--- config.mk ---
export PLATFORM = asap7
export DESIGN_NAME = ip_top_align_req_seq
export DESIGN_NICKNAME = d
export VERILOG_FILES = /design/src/rtl/ip_align_pkg.sv /design/src/rtl/ip_align_wbuf.sv /design/src/rtl/ip_top_align_req_seq.sv
export SDC_FILE = /design/constraint.sdc
export NUM_CORES = 1
export LEC_CHECK = 0
export BUFFER_PORTS_ARGS = -buffer_cell BUFx3_ASAP7_75t_R
export CAP_MARGIN = 15
export CORE_AREA = 0.5 0.5 18.6 18.8
export CORNER = TC
export CTS_BUF_LIST = BUFx16f_ASAP7_75t_R
export DETAILED_ROUTE_END_ITERATION = 12
export DIE_AREA = 0 0 19.1 19.3
export PLACE_DENSITY_LB_ADDON = 0.1
export SKIP_LAST_GASP = 1
export SYNTH_ARGS = -nofsm -noshare
export SYNTH_HDL_FRONTEND = slang
export SYNTH_HIERARCHICAL = 1
export SYNTH_MINIMUM_KEEP_SIZE = 0
export SYNTH_SLANG_ARGS = --single-unit
--- constraint.sdc ---
# times in ps, capacitances in fF
create_clock -name clk -period 490 [get_ports clk]
set_clock_uncertainty 15 [all_clocks]
set_input_delay 24.5 -clock clk [delete_from_list [all_inputs] [get_ports clk]]
set_output_delay 24.5 -clock clk [all_outputs]
set_load 5 [all_outputs]
--- src/rtl/ip_align_pkg.sv ---
// Shared types and constants for the align-core request sequencer.
// Each write-buffer entry holds one address/data pair.
package ip_align_pkg;

   // Values driven on err_wr.
   localparam logic REQ_RD = 1'b0;
   localparam logic REQ_WR = 1'b1;

   // Default widths. The buffer entry struct is sized from these.
   localparam int WIDTH_DEF      = 32;
   localparam int BITADDR_DEF    = 10;
   localparam int STARVE_MAX_DEF = 8;

   typedef struct packed {
      logic [BITADDR_DEF-1:0] adr;
      logic [WIDTH_DEF-1:0]   din;
   } wbuf_entry_t;

endpackage

--- src/rtl/ip_align_wbuf.sv ---
// Circular write buffer with per-entry valid bits.
// A parallel address compare tells the arbiter when a read would overtake a buffered write.
module ip_align_wbuf
   import ip_align_pkg::*;
#(
   parameter int WBUFDEPTH = 4,
   parameter int BITWBUF   = 2
) (
   input  logic                   clk,
   input  logic                   rst,
   input  logic                   push,
   input  wbuf_entry_t            push_entry,
   input  logic                   pop,
   input  logic [BITADDR_DEF-1:0] hit_adr,
   output logic                   hit,
   output wbuf_entry_t            head,
   output logic [BITWBUF:0]       cnt
);

   localparam logic [BITWBUF-1:0] PTR_LAST = BITWBUF'(WBUFDEPTH - 1);
   localparam logic [BITWBUF-1:0] PTR_ONE  = BITWBUF'(1);
   localparam logic [BITWBUF:0]   CNT_ONE  = (BITWBUF + 1)'(1);

   wbuf_entry_t          mem [WBUFDEPTH];
   logic [WBUFDEPTH-1:0] vld;
   logic [BITWBUF-1:0]   hd;
   logic [BITWBUF-1:0]   tl;

   // Pointer advance with explicit wrap, so non-power-of-two depths also work.
   function automatic logic [BITWBUF-1:0] nxt(input logic [BITWBUF-1:0] p);
      return (p == PTR_LAST) ? '0 : p + PTR_ONE;
   endfunction

   // Pointers, occupancy and valid bits; push and pop may both fire in one cycle.
   always_ff @(posedge clk) begin
      if (rst) begin
         hd  <= '0;
         tl  <= '0;
         cnt <= '0;
         vld <= '0;
      end else begin
         if (pop) begin
            vld[hd] <= 1'b0;
            hd      <= nxt(hd);
         end
         if (push) begin
            vld[tl] <= 1'b1;
            tl      <= nxt(tl);
         end
         case ({push, pop})
            2'b10:   cnt <= cnt + CNT_ONE;
            2'b01:   cnt <= cnt - CNT_ONE;
            default: ;
         endcase
      end
   end

   // Entry storage; contents are meaningless until the matching valid bit is set.
   always_ff @(posedge clk) begin
      if (push) mem[tl] <= push_entry;
   end

   // Compare the read address against every stored entry.
   always_comb begin
      hit = 1'b0;
      for (int i = 0; i < WBUFDEPTH; i++) begin
         if (vld[i] && (mem[i].adr == hit_adr)) hit = 1'b1;
      end
   end

   assign head = mem[hd];

endmodule

--- src/rtl/ip_top_align_req_seq.sv ---
// Request sequencer for the single-port align core.
// Writes are buffered. Reads win unless they hit a buffered write or the starvation
// limit forces a drain. At most one core op is issued per cycle, registered.
module ip_top_align_req_seq
   import ip_align_pkg::*;
#(
   parameter int WIDTH      = WIDTH_DEF,
   parameter int NUMADDR    = 1024,
   parameter int BITADDR    = BITADDR_DEF,
   parameter int WBUFDEPTH  = 4,
   parameter int BITWBUF    = 2,
   parameter int STARVE_MAX = STARVE_MAX_DEF,
   parameter int BITSTARVE  = 4
) (
   input  logic               clk,
   input  logic               rst,
   input  logic               rd_vld,
   input  logic [BITADDR-1:0] rd_adr,
   output logic               rd_rdy,
   input  logic               wr_vld,
   input  logic [BITADDR-1:0] wr_adr,
   input  logic [WIDTH-1:0]   wr_din,
   output logic               wr_rdy,
   output logic               read,
   output logic               write,
   output logic [BITADDR-1:0] addr,
   output logic [WIDTH-1:0]   din,
   output logic               err_vld,
   output logic               err_wr,
   output logic [BITADDR-1:0] err_adr,
   output logic [BITWBUF:0]   wbuf_cnt
);

   localparam logic [BITSTARVE-1:0] STARVE_LIM = BITSTARVE'(STARVE_MAX);
   localparam logic [BITSTARVE-1:0] STARVE_ONE = BITSTARVE'(1);

   wbuf_entry_t          push_entry;
   wbuf_entry_t          head;
   logic                 hit;
   logic                 push;
   logic                 pop;
   logic                 fifo_ne;
   logic                 rd_in;
   logic                 wr_in;
   logic                 hazard;
   logic                 force_drain;
   logic                 rd_issue;
   logic                 rd_oor;
   logic                 wr_issue;
   logic                 wr_acc;
   logic                 wr_err;
   logic [BITSTARVE-1:0] starve;

   // Request classification and issue arbitration.
   assign rd_in       = int'(rd_adr) < NUMADDR;
   assign wr_in       = int'(wr_adr) < NUMADDR;
   assign fifo_ne     = (wbuf_cnt != '0);
   assign hazard      = rd_vld && hit;
   assign force_drain = (starve == STARVE_LIM) && fifo_ne;
   assign rd_issue    = rd_vld && rd_in && !hazard && !force_drain;
   assign rd_oor      = rd_vld && !rd_in;
   assign wr_issue    = !rd_issue && fifo_ne;
   assign rd_rdy      = rd_issue || rd_oor;

   // Slot availability depends on the registered count only.
   assign wr_rdy      = int'(wbuf_cnt) < WBUFDEPTH;
   assign wr_acc      = wr_vld && wr_rdy;
   assign wr_err      = wr_acc && !wr_in;
   assign push        = wr_acc && wr_in && !rst;
   assign pop         = wr_issue && !rst;
   assign push_entry  = '{adr: wr_adr, din: wr_din};

   ip_align_wbuf #(
      .WBUFDEPTH (WBUFDEPTH),
      .BITWBUF   (BITWBUF)
   ) u_wbuf (
      .clk        (clk),
      .rst        (rst),
      .push       (push),
      .push_entry (push_entry),
      .pop        (pop),
      .hit_adr    (rd_adr),
      .hit        (hit),
      .head       (head),
      .cnt        (wbuf_cnt)
   );

   // Count reads issued past a non-empty buffer; any drain or empty buffer restarts it.
   always_ff @(posedge clk) begin
      if (rst) begin
         starve <= '0;
      end else if (wr_issue || !fifo_ne) begin
         starve <= '0;
      end else if (rd_issue && (starve != STARVE_LIM)) begin
         starve <= starve + STARVE_ONE;
      end
   end

   // Core strobes and operands; addr and din hold while idle.
   always_ff @(posedge clk) begin
      if (rst) begin
         read  <= 1'b0;
         write <= 1'b0;
         addr  <= '0;
         din   <= '0;
      end else begin
         read  <= rd_issue;
         write <= wr_issue;
         if (rd_issue) begin
            addr <= rd_adr;
         end else if (wr_issue) begin
            addr <= head.adr;
            din  <= head.din;
         end
      end
   end

   // Out-of-range drop report; a read error hides a simultaneous write error.
   always_ff @(posedge clk) begin
      if (rst) begin
         err_vld <= 1'b0;
         err_wr  <= 1'b0;
         err_adr <= '0;
      end else if (rd_oor) begin
         err_vld <= 1'b1;
         err_wr  <= REQ_RD;
         err_adr <= rd_adr;
      end else if (wr_err) begin
         err_vld <= 1'b1;
         err_wr  <= REQ_WR;
         err_adr <= wr_adr;
      end else begin
         err_vld <= 1'b0;
      end
   end

endmodule

# Yosys cells after proc, flatten, opt, wreduce, memory -nomap -nowiden

Memory sizes are Yosys's and may differ from the RTL's. A register that Yosys moved wholly into a read port is not among the register bits.
Index checks and enable logic that the tools add are counted.

Register bits: 59
Latch bits: 0
Bits in writable memories: 168
Bits in read-only memories: 0
Input port bits: 56
Output and inout port bits: 61
Memories kept: 1

Memory list:

| memory     | depth | bits a word | read ports | clocked after memory_dff | wr ports | line                | RTL |
|---|---|---|---|---|---|---|---|
| u_wbuf.mem | 4     | 42          | 5          | 1                        | 1        | ip_align_wbuf.sv:24 | `wbuf_entry_t mem [WBUFDEPTH];` |

Add/subtract/negate cells: 5
Multipliers: 0
Div/mod/pow operators: 0
Magnitude comparators: 5
Eq/ne operators: 10
Shift-type cells: 0
Muxes and demuxes: 20
Bitwise operators: 4
Reduce and logical (&&, ||, !) cells: 26

Operators by type and width:

| operator              | number |
|---|---|
| $eq A10 B10 Y1        | 4 |
| $mux W10              | 2 |
| $logic_and A1 B1 Y1   | 15 |
| $mux W4               | 3 |
| $mux W1               | 8 |
| $mux W2               | 4 |
| $eq A2 B2 Y1 const B  | 3 |
| $lt A2 B3 Y1 const B  | 2 |
| $pmux W3 S2           | 1 |
| $logic_not A1 Y1      | 5 |
| $add A2 B1 Y2 const B | 2 |
| $add A4 B1 Y4 const B | 1 |
| $and A4 B4 Y4         | 1 |
| $demux W1 S2          | 2 |
| $eq A4 B4 Y1 const B  | 1 |
| $ge A2 B1 Y1 const B  | 2 |
| $ne A4 B4 Y1 const B  | 1 |
| $not A4 Y4            | 1 |
| $or A4 B4 Y4          | 1 |
| $reduce_bool A2 Y1    | 2 |
| $add A3 B1 Y3 const B | 1 |
| $lt A3 B3 Y1 const B  | 1 |
| $reduce_bool A3 Y1    | 1 |
| $sub A3 B1 Y3 const B | 1 |
| 5 further kinds       | 5 |

# Depth between registers and ports, before layout

Gate-level depths: netlist (run 1).
An unclocked memory read counts as a cell.

Word-level depth: 18
Depth in mapped cells: 14
Gate-level depth less buffers: 12

# By module

The synthesis (run 1) kept the hierarchy.

Modules (own cells, without submodules):

| module               | instances | cells an instance | area an instance (sq um) | seq. area each (sq um) |
|---|---|---|---|---|
| ip_align_wbuf        | 1         | 984               | 124.134                  | 52.780 |
| ip_top_align_req_seq | 1         | 289               | 36.129                   | 13.997 |

# Worst setup path after synthesis (run 1)

Ideal clock, no wire load.

Path kind: flip-flop to flip-flop
Start: mem u_wbuf/mem[1][36] in the netlist's numbering
End: reg u_wbuf.cnt[1]
Library setup time: 20.4 ps
Arrival time: 419.4 ps
Required time: 454.6 ps
Path slack: 35.2 ps
Stages on the path, launching flop included: 15
Period minus slack after synthesis: 454.8 ps
Path through: DFFHQNx1 OA22x2 AND4x1 AND5x1 OR4x2 INVx1 NAND2x2 OAI21x1 BUFx3 NOR2x1 BUFx2 NOR2x1 OA21x2 XNOR2x2 NOR2x1

RTL lines:

| what                 | line                | RTL |
|---|---|---|
| start, declared      | ip_align_wbuf.sv:24 |  |
| end signal, assigned | ip_align_wbuf.sv:51 | `2'b10: cnt <= cnt + CNT_ONE;` |
| end signal, assigned | ip_align_wbuf.sv:52 | `2'b01: cnt <= cnt - CNT_ONE;` |
| end, declared        | ip_align_wbuf.sv:17 | `output logic [BITWBUF:0] cnt` |

==> impl_results.md, run 1 <==
* Post-synth cell types at 33
* Nets at between 1500 and 2000
* Setup Buffers After CTS at 0
* Fin. max-slew vios at 0
* Sequential area share after synthesis at 41.7%
* Unrepaired setup endpoints after global routing: no
* Final period util at 96.1%
* Total gr overflow at 0
* Detailed Place HPWL at 2.03 mm
* First drt pass iteration count at 4
* DRC violations left at 0
* Die H at 19.3 µm
* Worst VDD drop at 3.12 mV
* Yosys warning total at 33
* Initial Utilization at 49.1%
* Crit-path max cell delay at roughly 63 ps
* Synth top area cells: DFFHQNx1 42%, AO21x1 13%, NOR2x1 7.2%
* Drt total wl at 3.27 mm
* Fillers at 1815
* Post-Route Setup TNS at 0 ps
* Die X at 19.1 µm
* Worst skew pair latency at 68 ps
* Top achievable clock speed at 2120 MHz
* Leak at between 150 and 200 nW
* Crit path DAT at between 400 and 500 ps
* CTS tree: done
* Max Cap Viol at 0
* Worst setup SP type: flop
* Clk root buf: BUFx16f
* First-iteration detailed-routing DRC count at 152
* Comb pwr share at between 30% and 40%
* Post-route minimum period at 471 ps
* IO Pins at 117
* Endpoints failing setup at 0
* Power density cells at 10300 nW/µm²
* Total die area at 369 µm²
* Ratio of cells with drive above 1 in the final layout at 36.6%
* Sw Share at 29.4%
* Via-to-Cell Ratio at 6.82
* Drt wl/cell at just over 2 µm
* Worst setup path category: reg -> out
* Core ar. at around 330 µm²
* Number of global-route vias before repair at just under 10000
* Post-Syn Area per Cell at 0.126 µm²
* Worst EP required at 451 ps
* Clk network pwr share at 21.8%
* First-pass GRT wire length at roughly 5 mm
* Critical Path Sink Type: output pin
* Sink Count at between 200 and 250
* Total net switching power at approximately 560 µW
* Count of port buffers added during placement at 104
* Post-synth top area cell: DFFHQNx1
* Slew headroom at a little over a third
* ANT nets after route at 0
* H-tree Lvls at 1
* Post-synth top area share at between 40% and 50%
* Layout Area Growth over Synthesis at 13.9%
* TritonCTS Buffers at 15
* Slew @ Worst Pin at 203 ps
* Final core occ at between 50% and 60%
* Crit path max-delay cell type: DFFHQNx1
* CTS max path bufs at 3
* Crit-path max FO at between 40 and 50
* Status: completed
* Post-Syn Instances at roughly 1300
* ANT cells at 0
* Hold Fails Final Rpt at 0
* Total internal power at 1.33 mW
* CP cell instances: XOR2x2 > AND4x1 > AND5x1 > OR4x2 > INVx1 > NAND2x2 > BUFx6f > NOR2x1 > BUFx3
* Yosys reg bits at between 200 and 250
* Cell Area, Synth at between 150 and 200 µm²
* Sequential power share at 47.3%
* Largest net degree at the start of global routing at 55
* RD Place Congestion at approximately 0.58
* Total GRT Usage at 10.8%
* Hold crit path type: in -> reg
* Routed via count at 10914
* Clock transition at the registers of the reported paths at 16 ps
* Rows at 67
## Yosys cell counts
| master | count |
|---|---|
| AO21x1 | 245 |
| DFFHQNx1 | 229 |
| INVx1 | 176 |
| NOR2x1 | 132 |
| AND2x2 | 92 |
| OA211x2 | 84 |
| BUFx2 | 64 |
| NAND2x1 | 45 |
| XOR2x2 | 36 |
| AOI211x1 | 32 |
| BUFx3 | 27 |
| AOI21x1 | 19 |
| OR3x1 | 14 |
| OR2x2 | 13 |
| AO21x2 | 10 |
| AND4x1 | 9 |
| BUFx6f | 7 |
| OA21x2 | 6 |
| AND3x1 | 5 |
| XNOR2x2 | 5 |
| AND5x1 | 4 |
| AND3x4 | 3 |
| INVx2 | 3 |
| OAI21x1 | 3 |
| NAND2x2 | 2 |
| AND5x2 | 1 |
| BUFx12f | 1 |
| NOR2x2 | 1 |
| NOR3x1 | 1 |
| OA22x2 | 1 |
| OR4x2 | 1 |
| TIELOx1 | 1 |
| XOR2x1 | 1 |
## per-layer routing
layer	wire length (µm)	vias to the layer above	track usage, %
M2	1540	5882	29.0
M6	0	0	0
M1	-	4478	-
M5	63	0	1.52
M7	0	-	0
M4	209	85	1.70
M3	1450	469	20.3
## sequential cells by signal, summed over array words and instances, names as in the netlist, named ones only
signal / cells
u_wbuf/tl: 2
starve: 4
u_wbuf/vld: 4
write: 1
u_wbuf/hd: 2
u_wbuf/mem: 168
read: 1
u_wbuf/cnt: 3
din: 32
addr: 10
## cell type report
class                           count  area [µm²]  share of cell area, %
Tie cell                           12       0.525                  0.287
Clock inverter                      9       0.481                  0.264
Tap cell                          134        3.91                   2.14
Clock buffer                       15        4.81                   2.64
Sequential cell                   229        66.8                   36.6
Multi-Input combinational cell    765        77.3                   42.3
Timing Repair Buffer              257        20.9                   11.5
Inverter                          179        7.87                   4.31
## per-stage QoR
| step | worst slack, ps | cells | total power [mW] | hold WS, ps | instance area (µm²) |
|---|---|---|---|---|---|
| final | 19.1 | 1600 | 1.89 | 1.58 | 183 |
| after global routing | 0.818 | 1600 | 1.94 | 0.419 | 183 |
| after CTS | 17.1 | 1599 | 1.89 | 0.0290 | 182 |
| after detailed placement | 81.6 | 1440 | 1.45 | 35.2 | 167 |
| after global placement | 85.3 | 1440 | 1.45 | 34.9 | 167 |
| after floorplan | 35.2 | 1284 | 1.37 | 17.7 | 161 |
## cell families (layout without fill, tap and decap cells)
logic type,Yosys count,after routing,synth area share (%)
XOR/XNOR,42,42,4.21
flip-flops,229,229,41.7
buffers and inverters,278,460,10.1
AO/OA/AOI/OAI,400,400,25.7
AND/OR/NAND/NOR,323,323,18.3
other,1,12,0.0273
## cell usage in the layout, fill, tap and decap left out, types with 36 or more instances in the layout
| cell type | instances |
|---|---|
| AND2x2 | 92 |
| OA211x2 | 84 |
| NAND2x1 | 45 |
| XOR2x2 | 36 |
| NOR2x1 | 132 |
| INVx1 | 180 |
| BUFx2 | 136 |
| DFFHQNx1 | 228 |
| BUFx3 | 115 |
| AO21x1 | 245 |
## what timing repair did
action | in CTS | in global routing
endpoints found under the hold margin | 180 | 1
resized for setup | 0 | 0
hold buffers | 135 | 1
## critical path, delay by kind of cell (launching register included)
kind | cells | cell delay, ps
AND/OR/NAND/NOR | 5 | 161
flip-flops | 1 | 63
XOR/XNOR | 1 | 39
buffers and inverters | 3 | 92
## final timing paths
kind                                   startpoint               end  slack (ps)  cells past startpoint
worst max-delay path            u_wbuf/mem[2][32]            rd_rdy          19                      9
worst max register to register  u_wbuf/mem[2][32]     u_wbuf/cnt[2]          84                     12
worst min register to register            din[10]           din[10]          43                      1
worst min-delay path                    wr_din[3]  u_wbuf/mem[2][3]           2                      4
## power by group through the flow
| stage | registers, mW | clock network [mW] | logic (mW) |
|---|---|---|---|
| floorplan | 0.901 | 0 | 0.464 |
| global placement | 0.910 | 0 | 0.541 |
| detailed placement | 0.910 | 0 | 0.542 |
| CTS | 0.893 | 0.418 | 0.583 |
| global route | 0.900 | 0.432 | 0.613 |
| finish | 0.893 | 0.412 | 0.584 |
Power figures use the tool's default switching activity.
==> inputs of run 2 (changes only) <==
--- a/config.mk
+++ b/config.mk
@@ -5,13 +5,14 @@
 export SDC_FILE = /design/constraint.sdc
 export NUM_CORES = 1
 export LEC_CHECK = 0
+export ABC_CLOCK_PERIOD_IN_PS = 490
 export BUFFER_PORTS_ARGS = -buffer_cell BUFx3_ASAP7_75t_R
 export CAP_MARGIN = 15
-export CORE_AREA = 0.5 0.5 18.6 18.8
+export CORE_AREA = 0.5 0.5 23.8 24
 export CORNER = TC
 export CTS_BUF_LIST = BUFx16f_ASAP7_75t_R
 export DETAILED_ROUTE_END_ITERATION = 12
-export DIE_AREA = 0 0 19.1 19.3
+export DIE_AREA = 0 0 24.3 24.5
 export PLACE_DENSITY_LB_ADDON = 0.1
 export SKIP_LAST_GASP = 1
 export SYNTH_ARGS = -nofsm -noshare
==> constraint.sdc (replaced) <==
# times in ps, capacitances in fF
create_clock -name clk -period 490 [get_ports clk]
set_clock_uncertainty 15 [all_clocks]
set_input_delay 73.5 -clock clk [delete_from_list [all_inputs] [get_ports clk]]
set_output_delay 73.5 -clock clk [all_outputs]
set_load 5 [all_outputs]
==> run 2 against run 1 <==
Net effect:
- maximum frequency increased by 3.6%
- routed wire length rose by 19%
- sequential power rose by 0.7%
- first-iteration DRC count rose by 66%
- global-route usage shrank 3.0 points
- non-clock buffer count decreased by 133
- sequential share of layout area is 1.5 points higher
- critical endpoint unchanged
- largest cell class unchanged
- highest routed layer unchanged
- clock power grew 11%
- register-to-register slack got worse by 17 ps
- die area increased by 62%
==> impl_results.md, run 2 (synthesized netlist as in run 1, its figures left out) <==
* H-tree Lvls at 1 (unchanged)
* Clock transition at the registers of the reported paths at 17 ps (was 16 ps)
* Count of port buffers added during placement at 104 (unchanged)
* M3 wire len at 1.73 mm (was 1.45 mm)
* Largest net degree at the start of global routing at 93 (was 55)
* Drt wl/cell at 2.57 µm (was 2.04 µm)
* Nets at 1382 (was 1515)
* Critical Path Sink Type: output pin (unchanged)
* Slew headroom at 49.3% (was 36.6%)
* Max Cap Viol at 0 (unchanged)
* Crit path max-delay cell type: DFFHQNx1 (unchanged)
* Hold crit path type: in -> reg (unchanged)
* Top achievable clock speed at 2200 MHz (was 2120 MHz)
* CP delay by family, top: simple AND/OR/NAND/NOR gates (unchanged)
* Fillers at 2638 (was 1815)
* Via-to-Cell Ratio at 6.97 (was 6.82)
* Final core occ at 32.5% (was 56.0%)
* Worst setup path category: reg -> out (unchanged)
* DR WL M4 at 178 µm (was 209 µm)
* Total GRT Usage at 7.79% (was 10.8%)
* Layout Area Growth over Synthesis at 9.39% (was 13.9%)
* CTS max path bufs at 3 (unchanged)
* Register area at 66.8 µm² (unchanged)
* Post-route minimum period at 455 ps (was 471 ps)
* Fin cells at 1506 (was 1600)
* Final period util at 92.8% (was 96.1%)
* Setup Buffers After CTS at 0 (unchanged)
* Detailed Place HPWL at 2.47 mm (was 2.03 mm)
* Total gr overflow at 0 (unchanged)
* R2r setup slk at 67 ps (was 84 ps)
* Most common cell after layout, fill and taps aside: AO21x1 (unchanged)
* Slew @ Worst Pin at 162 ps (was 203 ps)
* First-pass GRT wire length at 5.68 mm (was 5.06 mm)
* Multi-input logic area at 77.3 µm² (unchanged)
* CTS tree: done (unchanged)
* DRC violations left at 0 (unchanged)
* Initial Utilization at 29.7% (was 49.1%)
* Die X at 24.3 µm (was 19.1 µm)
* Power density cells at 10900 nW/µm² (was 10300 nW/µm²)
* Sink Count at 229 (unchanged)
* Worst setup SP type: flop (unchanged)
* Worst VDD drop at 2.78 mV (was 3.12 mV)
* Total die area at 595 µm² (was 369 µm²)
* Number of global-route vias before repair at 9615 (was 9908)
* Ratio of cells with drive above 1 in the final layout at 30.4% (was 36.6%)
* Top Registers: u_wbuf/mem: 168 flops, din: 32 flops, addr: 10 flops (unchanged)
* Most frequent cells in the layout: 245 x AO21x1, 228 x DFFHQNx1, 178 x INVx1 (was 245 x AO21x1, 228 x DFFHQNx1, 180 x INVx1)
* Max FFs per register at 168 (unchanged)
* Status: completed (unchanged)
* First drt pass iteration count at 3 (was 4)
* TritonCTS Buffers at 15 (unchanged)
* Crit path DAT at 366 ps (was 431 ps)
* Endpoints failing setup at 0 (unchanged)
* Hold buffers post-CTS at 0 (was 135)
* Post-Route Setup TNS at 0 ps (unchanged)
* Final Power at 1.91 mW (was 1.89 mW)
* IO Pins at 117 (unchanged)
* First-iteration detailed-routing DRC count at 253 (was 152)
* Fin. max-slew vios at 0 (unchanged)
* Crit-path max cell delay at 75 ps (was 63 ps)
* Rows at 86 (was 67)
* Leak at 158 nW (was 164 nW)
* Unrepaired setup endpoints after global routing: no (unchanged)
* Die H at 24.5 µm (was 19.3 µm)
* Crit-path max FO at 4 (was 44)
* Core ar. at 539 µm² (was 326 µm²)
* Clk root buf: BUFx16f (unchanged)
* ANT nets after route at 0 (unchanged)
* ANT cells at 0 (unchanged)
* Post-CTS sizing at 0 (unchanged)
* Buffers & Inverters on Critical Path at 2 (was 3)
* CP cell instances: OA22x2 > AND4x1 > AND5x1 > OR4x2 > INVx1 > NAND2x2 > NOR2x1 > BUFx3 (was XOR2x2 > AND4x1 > AND5x1 > OR4x2 > INVx1 > NAND2x2 > BUFx6f > NOR2x1 > BUFx3)
* Drt total wl at 3.87 mm (was 3.27 mm)
* Hold Fails Final Rpt at 0 (unchanged)
* RD Place Congestion at 0.534 (was 0.578)
* Routed via count at 10499 (was 10914)
* Worst EP required at 402 ps (was 451 ps)
* M2 WL at 1.88 mm (was 1.54 mm)
* Worst skew pair latency at 73 ps (was 68 ps)
* Placed Instances at 1481 (was 1440)
* Largest register by flop count: u_wbuf/mem (unchanged)
-- run 2: worst reg2reg max path, stage delays in order (launching register included) --
cell and delay, ps:
DFFHQNx1 75, OA22x2 36, AND4x1 30, AND5x1 42
OR4x2 20, INVx1 16, NAND2x2 21, OAI21x1 15
NOR2x1 36, NOR2x1 28, AND3x1 26, OR3x1 33
AOI21x1 12
-- run 2: cell type report --
| type | count | share of cell area [%] |
|---|---|---|
| Clock buffer | 17 | 3.11 |
| Clock inverter | 8 | 0.341 |
| Inverter | 179 | 4.49 |
| Multi-Input combinational cell | 765 | 44.1 |
| Sequential cell | 229 | 38.1 |
| Tap cell | 172 | 2.86 |
| Tie cell | 12 | 0.299 |
| Timing Repair Buffer | 124 | 6.72 |
-- run 2: worst paths after layout --
path | start | end | cells after the start
worst max-delay path | u_wbuf/mem[1][37] | rd_rdy | 8
worst min-delay path | wr_din[3] | u_wbuf/mem[1][3] | 2
worst max register to register | u_wbuf/mem[1][37] | u_wbuf/cnt[2] | 12
worst min register to register | din[8] | din[8] | 1
-- run 2: through the flow --
| stage | setup WS (ps) | hold WS (ps) | cell area, µm² |
|---|---|---|---|
| floorplan | 29.9 | 41.4 | 161 |
| global placement | 50.1 | 43.2 | 169 |
| detailed placement | 48.7 | 43.0 | 169 |
| CTS | 32.2 | 2.38 | 175 |
| global route | 23.8 | 5.15 | 175 |
| finish | 35.4 | 8.05 | 175 |
-- run 2: report_power, final --
group	switching (mW)	total, mW	internal, mW	leakage (nW)
clock network	0.213	0.459	0.246	9.34
logic	0.247	0.547	0.300	96.9
registers	0.111	0.899	0.789	51.9
total	0.571	1.91	1.33	158
-- run 2: per-layer routing --
layer	GRT usage (%)	share of wire (%)	vias up
M1	-	-	4214
M3	14.8	45	346
M7	0	0	-
M4	1.51	4.6	94
M6	0	0	0
M5	1.43	2.4	0
M2	20.1	48	5845
==> inputs of run 3 (changes only) <==
==> constraint.sdc (replaced) <==
# times in ps, capacitances in fF
create_clock -name clk -period 490 [get_ports clk]
set_clock_uncertainty 15 [all_clocks]
set_input_delay 49 -clock clk [delete_from_list [all_inputs] [get_ports clk]]
set_output_delay 49 -clock clk [all_outputs]
set_load 5 [all_outputs]
==> run 3 against run 2 <==
Net effect:
- register-to-register slack improved by 11 ps
- sequential cell count did not move
- setup slack got worse by 15 ps
- final cell count rose by 3.7%
- global-route usage barely moved
- first-iteration DRC count fell by 39%
- maximum frequency fell by 3.2%
- routed wire length fell by 0.49%
- sequential share of layout area fell by 0.79 points
- die area did not move
- clock-buffer cell count rose by 1
- combinational power rose by 2%
- largest power group unchanged
==> impl_results.md, run 3 (synthesized netlist as in run 1, its figures left out) <==
* Drt wl/cell at 2.47 µm (was 2.57 µm)
* First-pass GRT wire length at 5.73 mm (was 5.68 mm)
* Max FFs per register at 168 (unchanged)
* Drt total wl at 3.85 mm (was 3.87 mm)
* Max Cap Viol at 0 (unchanged)
* Hold Fails Final Rpt at 0 (unchanged)
* Hold crit path type: in -> reg (unchanged)
* Count of port buffers added during placement at 104 (unchanged)
* Core ar. at 539 µm² (unchanged)
* RD Place Congestion at 0.533 (was 0.534)
* Critical Path Sink Type: output pin (unchanged)
* Worst EP required at 426 ps (was 402 ps)
* Fillers at 2630 (was 2638)
* IO Pins at 117 (unchanged)
* First drt pass iteration count at 4 (was 3)
* Clk root buf: BUFx16f (unchanged)
* DR top layer: M5 (unchanged)
* Final period util at 95.8% (was 92.8%)
* Total gr overflow at 0 (unchanged)
* Initial Utilization at 29.7% (unchanged)
* Post-Route Setup TNS at 0 ps (unchanged)
* Status: completed (unchanged)
* Layout Area Growth over Synthesis at 11.7% (was 9.39%)
* Post-route minimum period at 469 ps (was 455 ps)
* M2 WL at 1.87 mm (was 1.88 mm)
* Number of global-route vias before repair at 9892 (was 9615)
* Total die area at 595 µm² (unchanged)
* Multi-input logic area at 77.3 µm² (unchanged)
* Top achievable clock speed at 2130 MHz (was 2200 MHz)
* Fin. max-slew vios at 0 (unchanged)
* Largest net degree at the start of global routing at 61 (was 93)
* Detailed Place HPWL at 2.42 mm (was 2.47 mm)
* DRC violations left at 0 (unchanged)
* Sink Count at 229 (unchanged)
* Endpoints failing setup at 0 (unchanged)
* Leak at 161 nW (was 158 nW)
* Worst setup SP type: flop (unchanged)
* Unrepaired setup endpoints after global routing: no (unchanged)
* Via-to-Cell Ratio at 6.82 (was 6.97)
* Die H at 24.5 µm (unchanged)
* Most common cell after layout, fill and taps aside: AO21x1 (unchanged)
* Ratio of cells with drive above 1 in the final layout at 33.1% (was 30.4%)
* Top Registers: u_wbuf/mem: 168 flops, din: 32 flops, addr: 10 flops (unchanged)
* Slew @ Worst Pin at 224 ps (was 162 ps)
* Total GRT Usage at 7.78% (was 7.79%)
* H-tree Lvls at 1 (unchanged)
* CTS max path bufs at 3 (unchanged)
* Routed via count at 10649 (was 10499)
* Worst setup path category: reg -> out (unchanged)
* TritonCTS Buffers at 16 (was 15)
* Crit-path max FO at 44 (was 4)
* Register area at 66.8 µm² (unchanged)
* ANT cells at 0 (unchanged)
* Worst hold slack at 3.72 ps (was 8.05 ps)
* M3 wire len at 1.73 mm (about the same)
* Most frequent cells in the layout: 245 x AO21x1, 228 x DFFHQNx1, 179 x INVx1 (was 245 x AO21x1, 228 x DFFHQNx1, 178 x INVx1)
* Largest register by flop count: u_wbuf/mem (unchanged)
* Setup Buffers After CTS at 0 (unchanged)
* Worst VDD drop at 3.55 mV (was 2.78 mV)
* Rows at 86 (unchanged)
* First-iteration detailed-routing DRC count at 155 (was 253)
* Nets at 1435 (was 1382)
* CTS tree: done (unchanged)
* Hold buffers post-CTS at 53 (was 0)
* Clock transition at the registers of the reported paths at 18 ps (was 17 ps)
* Crit path DAT at 405 ps (was 366 ps)
* Slew headroom at 29.9% (was 49.3%)
* ANT nets after route at 0 (unchanged)
* Post-CTS sizing at 0 (unchanged)
* DR WL M4 at 159 µm (was 178 µm)
* Die X at 24.3 µm (unchanged)
* Worst skew pair latency at 71 ps (was 73 ps)
* Power density cells at 10700 nW/µm² (was 10900 nW/µm²)
==> run 3: through the flow <==
step / power [mW] / cells / area, µm² / setup slack (ps) / utilization, %
2_1_floorplan: 1.37 / 1284 / 161 / 35.2 / -
3_3_place_gp: 1.46 / 1480 / 169 / 80.9 / 31.3
3_5_place_dp: 1.46 / 1480 / 169 / 82.0 / 31.3
4_1_cts: 1.94 / 1561 / 179 / 19.1 / 33.2
5_1_grt: 1.99 / 1561 / 179 / 4.22 / 33.2
6_report: 1.92 / 1561 / 179 / 20.5 / 33.2
==> run 3: area by class of cell <==
cell class                      instances  share of cell area, %
Clock buffer                           18                   3.23
Multi-Input combinational cell        765                   43.2
Inverter                              179                   4.40
Sequential cell                       229                   37.3
Tap cell                              172                   2.80
Tie cell                               12                  0.293
Clock inverter                         10                  0.301
Timing Repair Buffer                  176                   8.50
==> run 3: worst max-delay path, cell delays in order (launching register included) <==
cell,delay (ps)
DFFHQNx1,65
XOR2x2,40
AND4x1,30
AND5x1,41
OR4x2,18
INVx1,15
NAND2x2,19
BUFx6f,37
NOR2x1,27
BUFx3,29
==> run 3: final timing paths <==
path,startpoint,to,slack (ps),depth (start not counted)
worst max-delay path,u_wbuf/mem[2][32],rd_rdy,21,9
worst min-delay path,wr_adr[1],u_wbuf/mem[1][33],4,3
worst max register to register,u_wbuf/mem[2][32],u_wbuf/cnt[2],79,12
worst min register to register,din[15],din[15],43,1
==> run 3: metal layers <==
layer	vias up	GRT usage, %
M1	4322	-
M2	5897	20.3
M3	333	14.8
M4	97	1.29
M5	0	1.44
M6	0	0
M7	-	0
==> run 3: where the power goes <==
| group | switching (mW) | internal [mW] | total, mW |
|---|---|---|---|
| registers | 0.107 | 0.789 | 0.896 |
| clock network | 0.212 | 0.257 | 0.470 |
| logic | 0.251 | 0.305 | 0.556 |
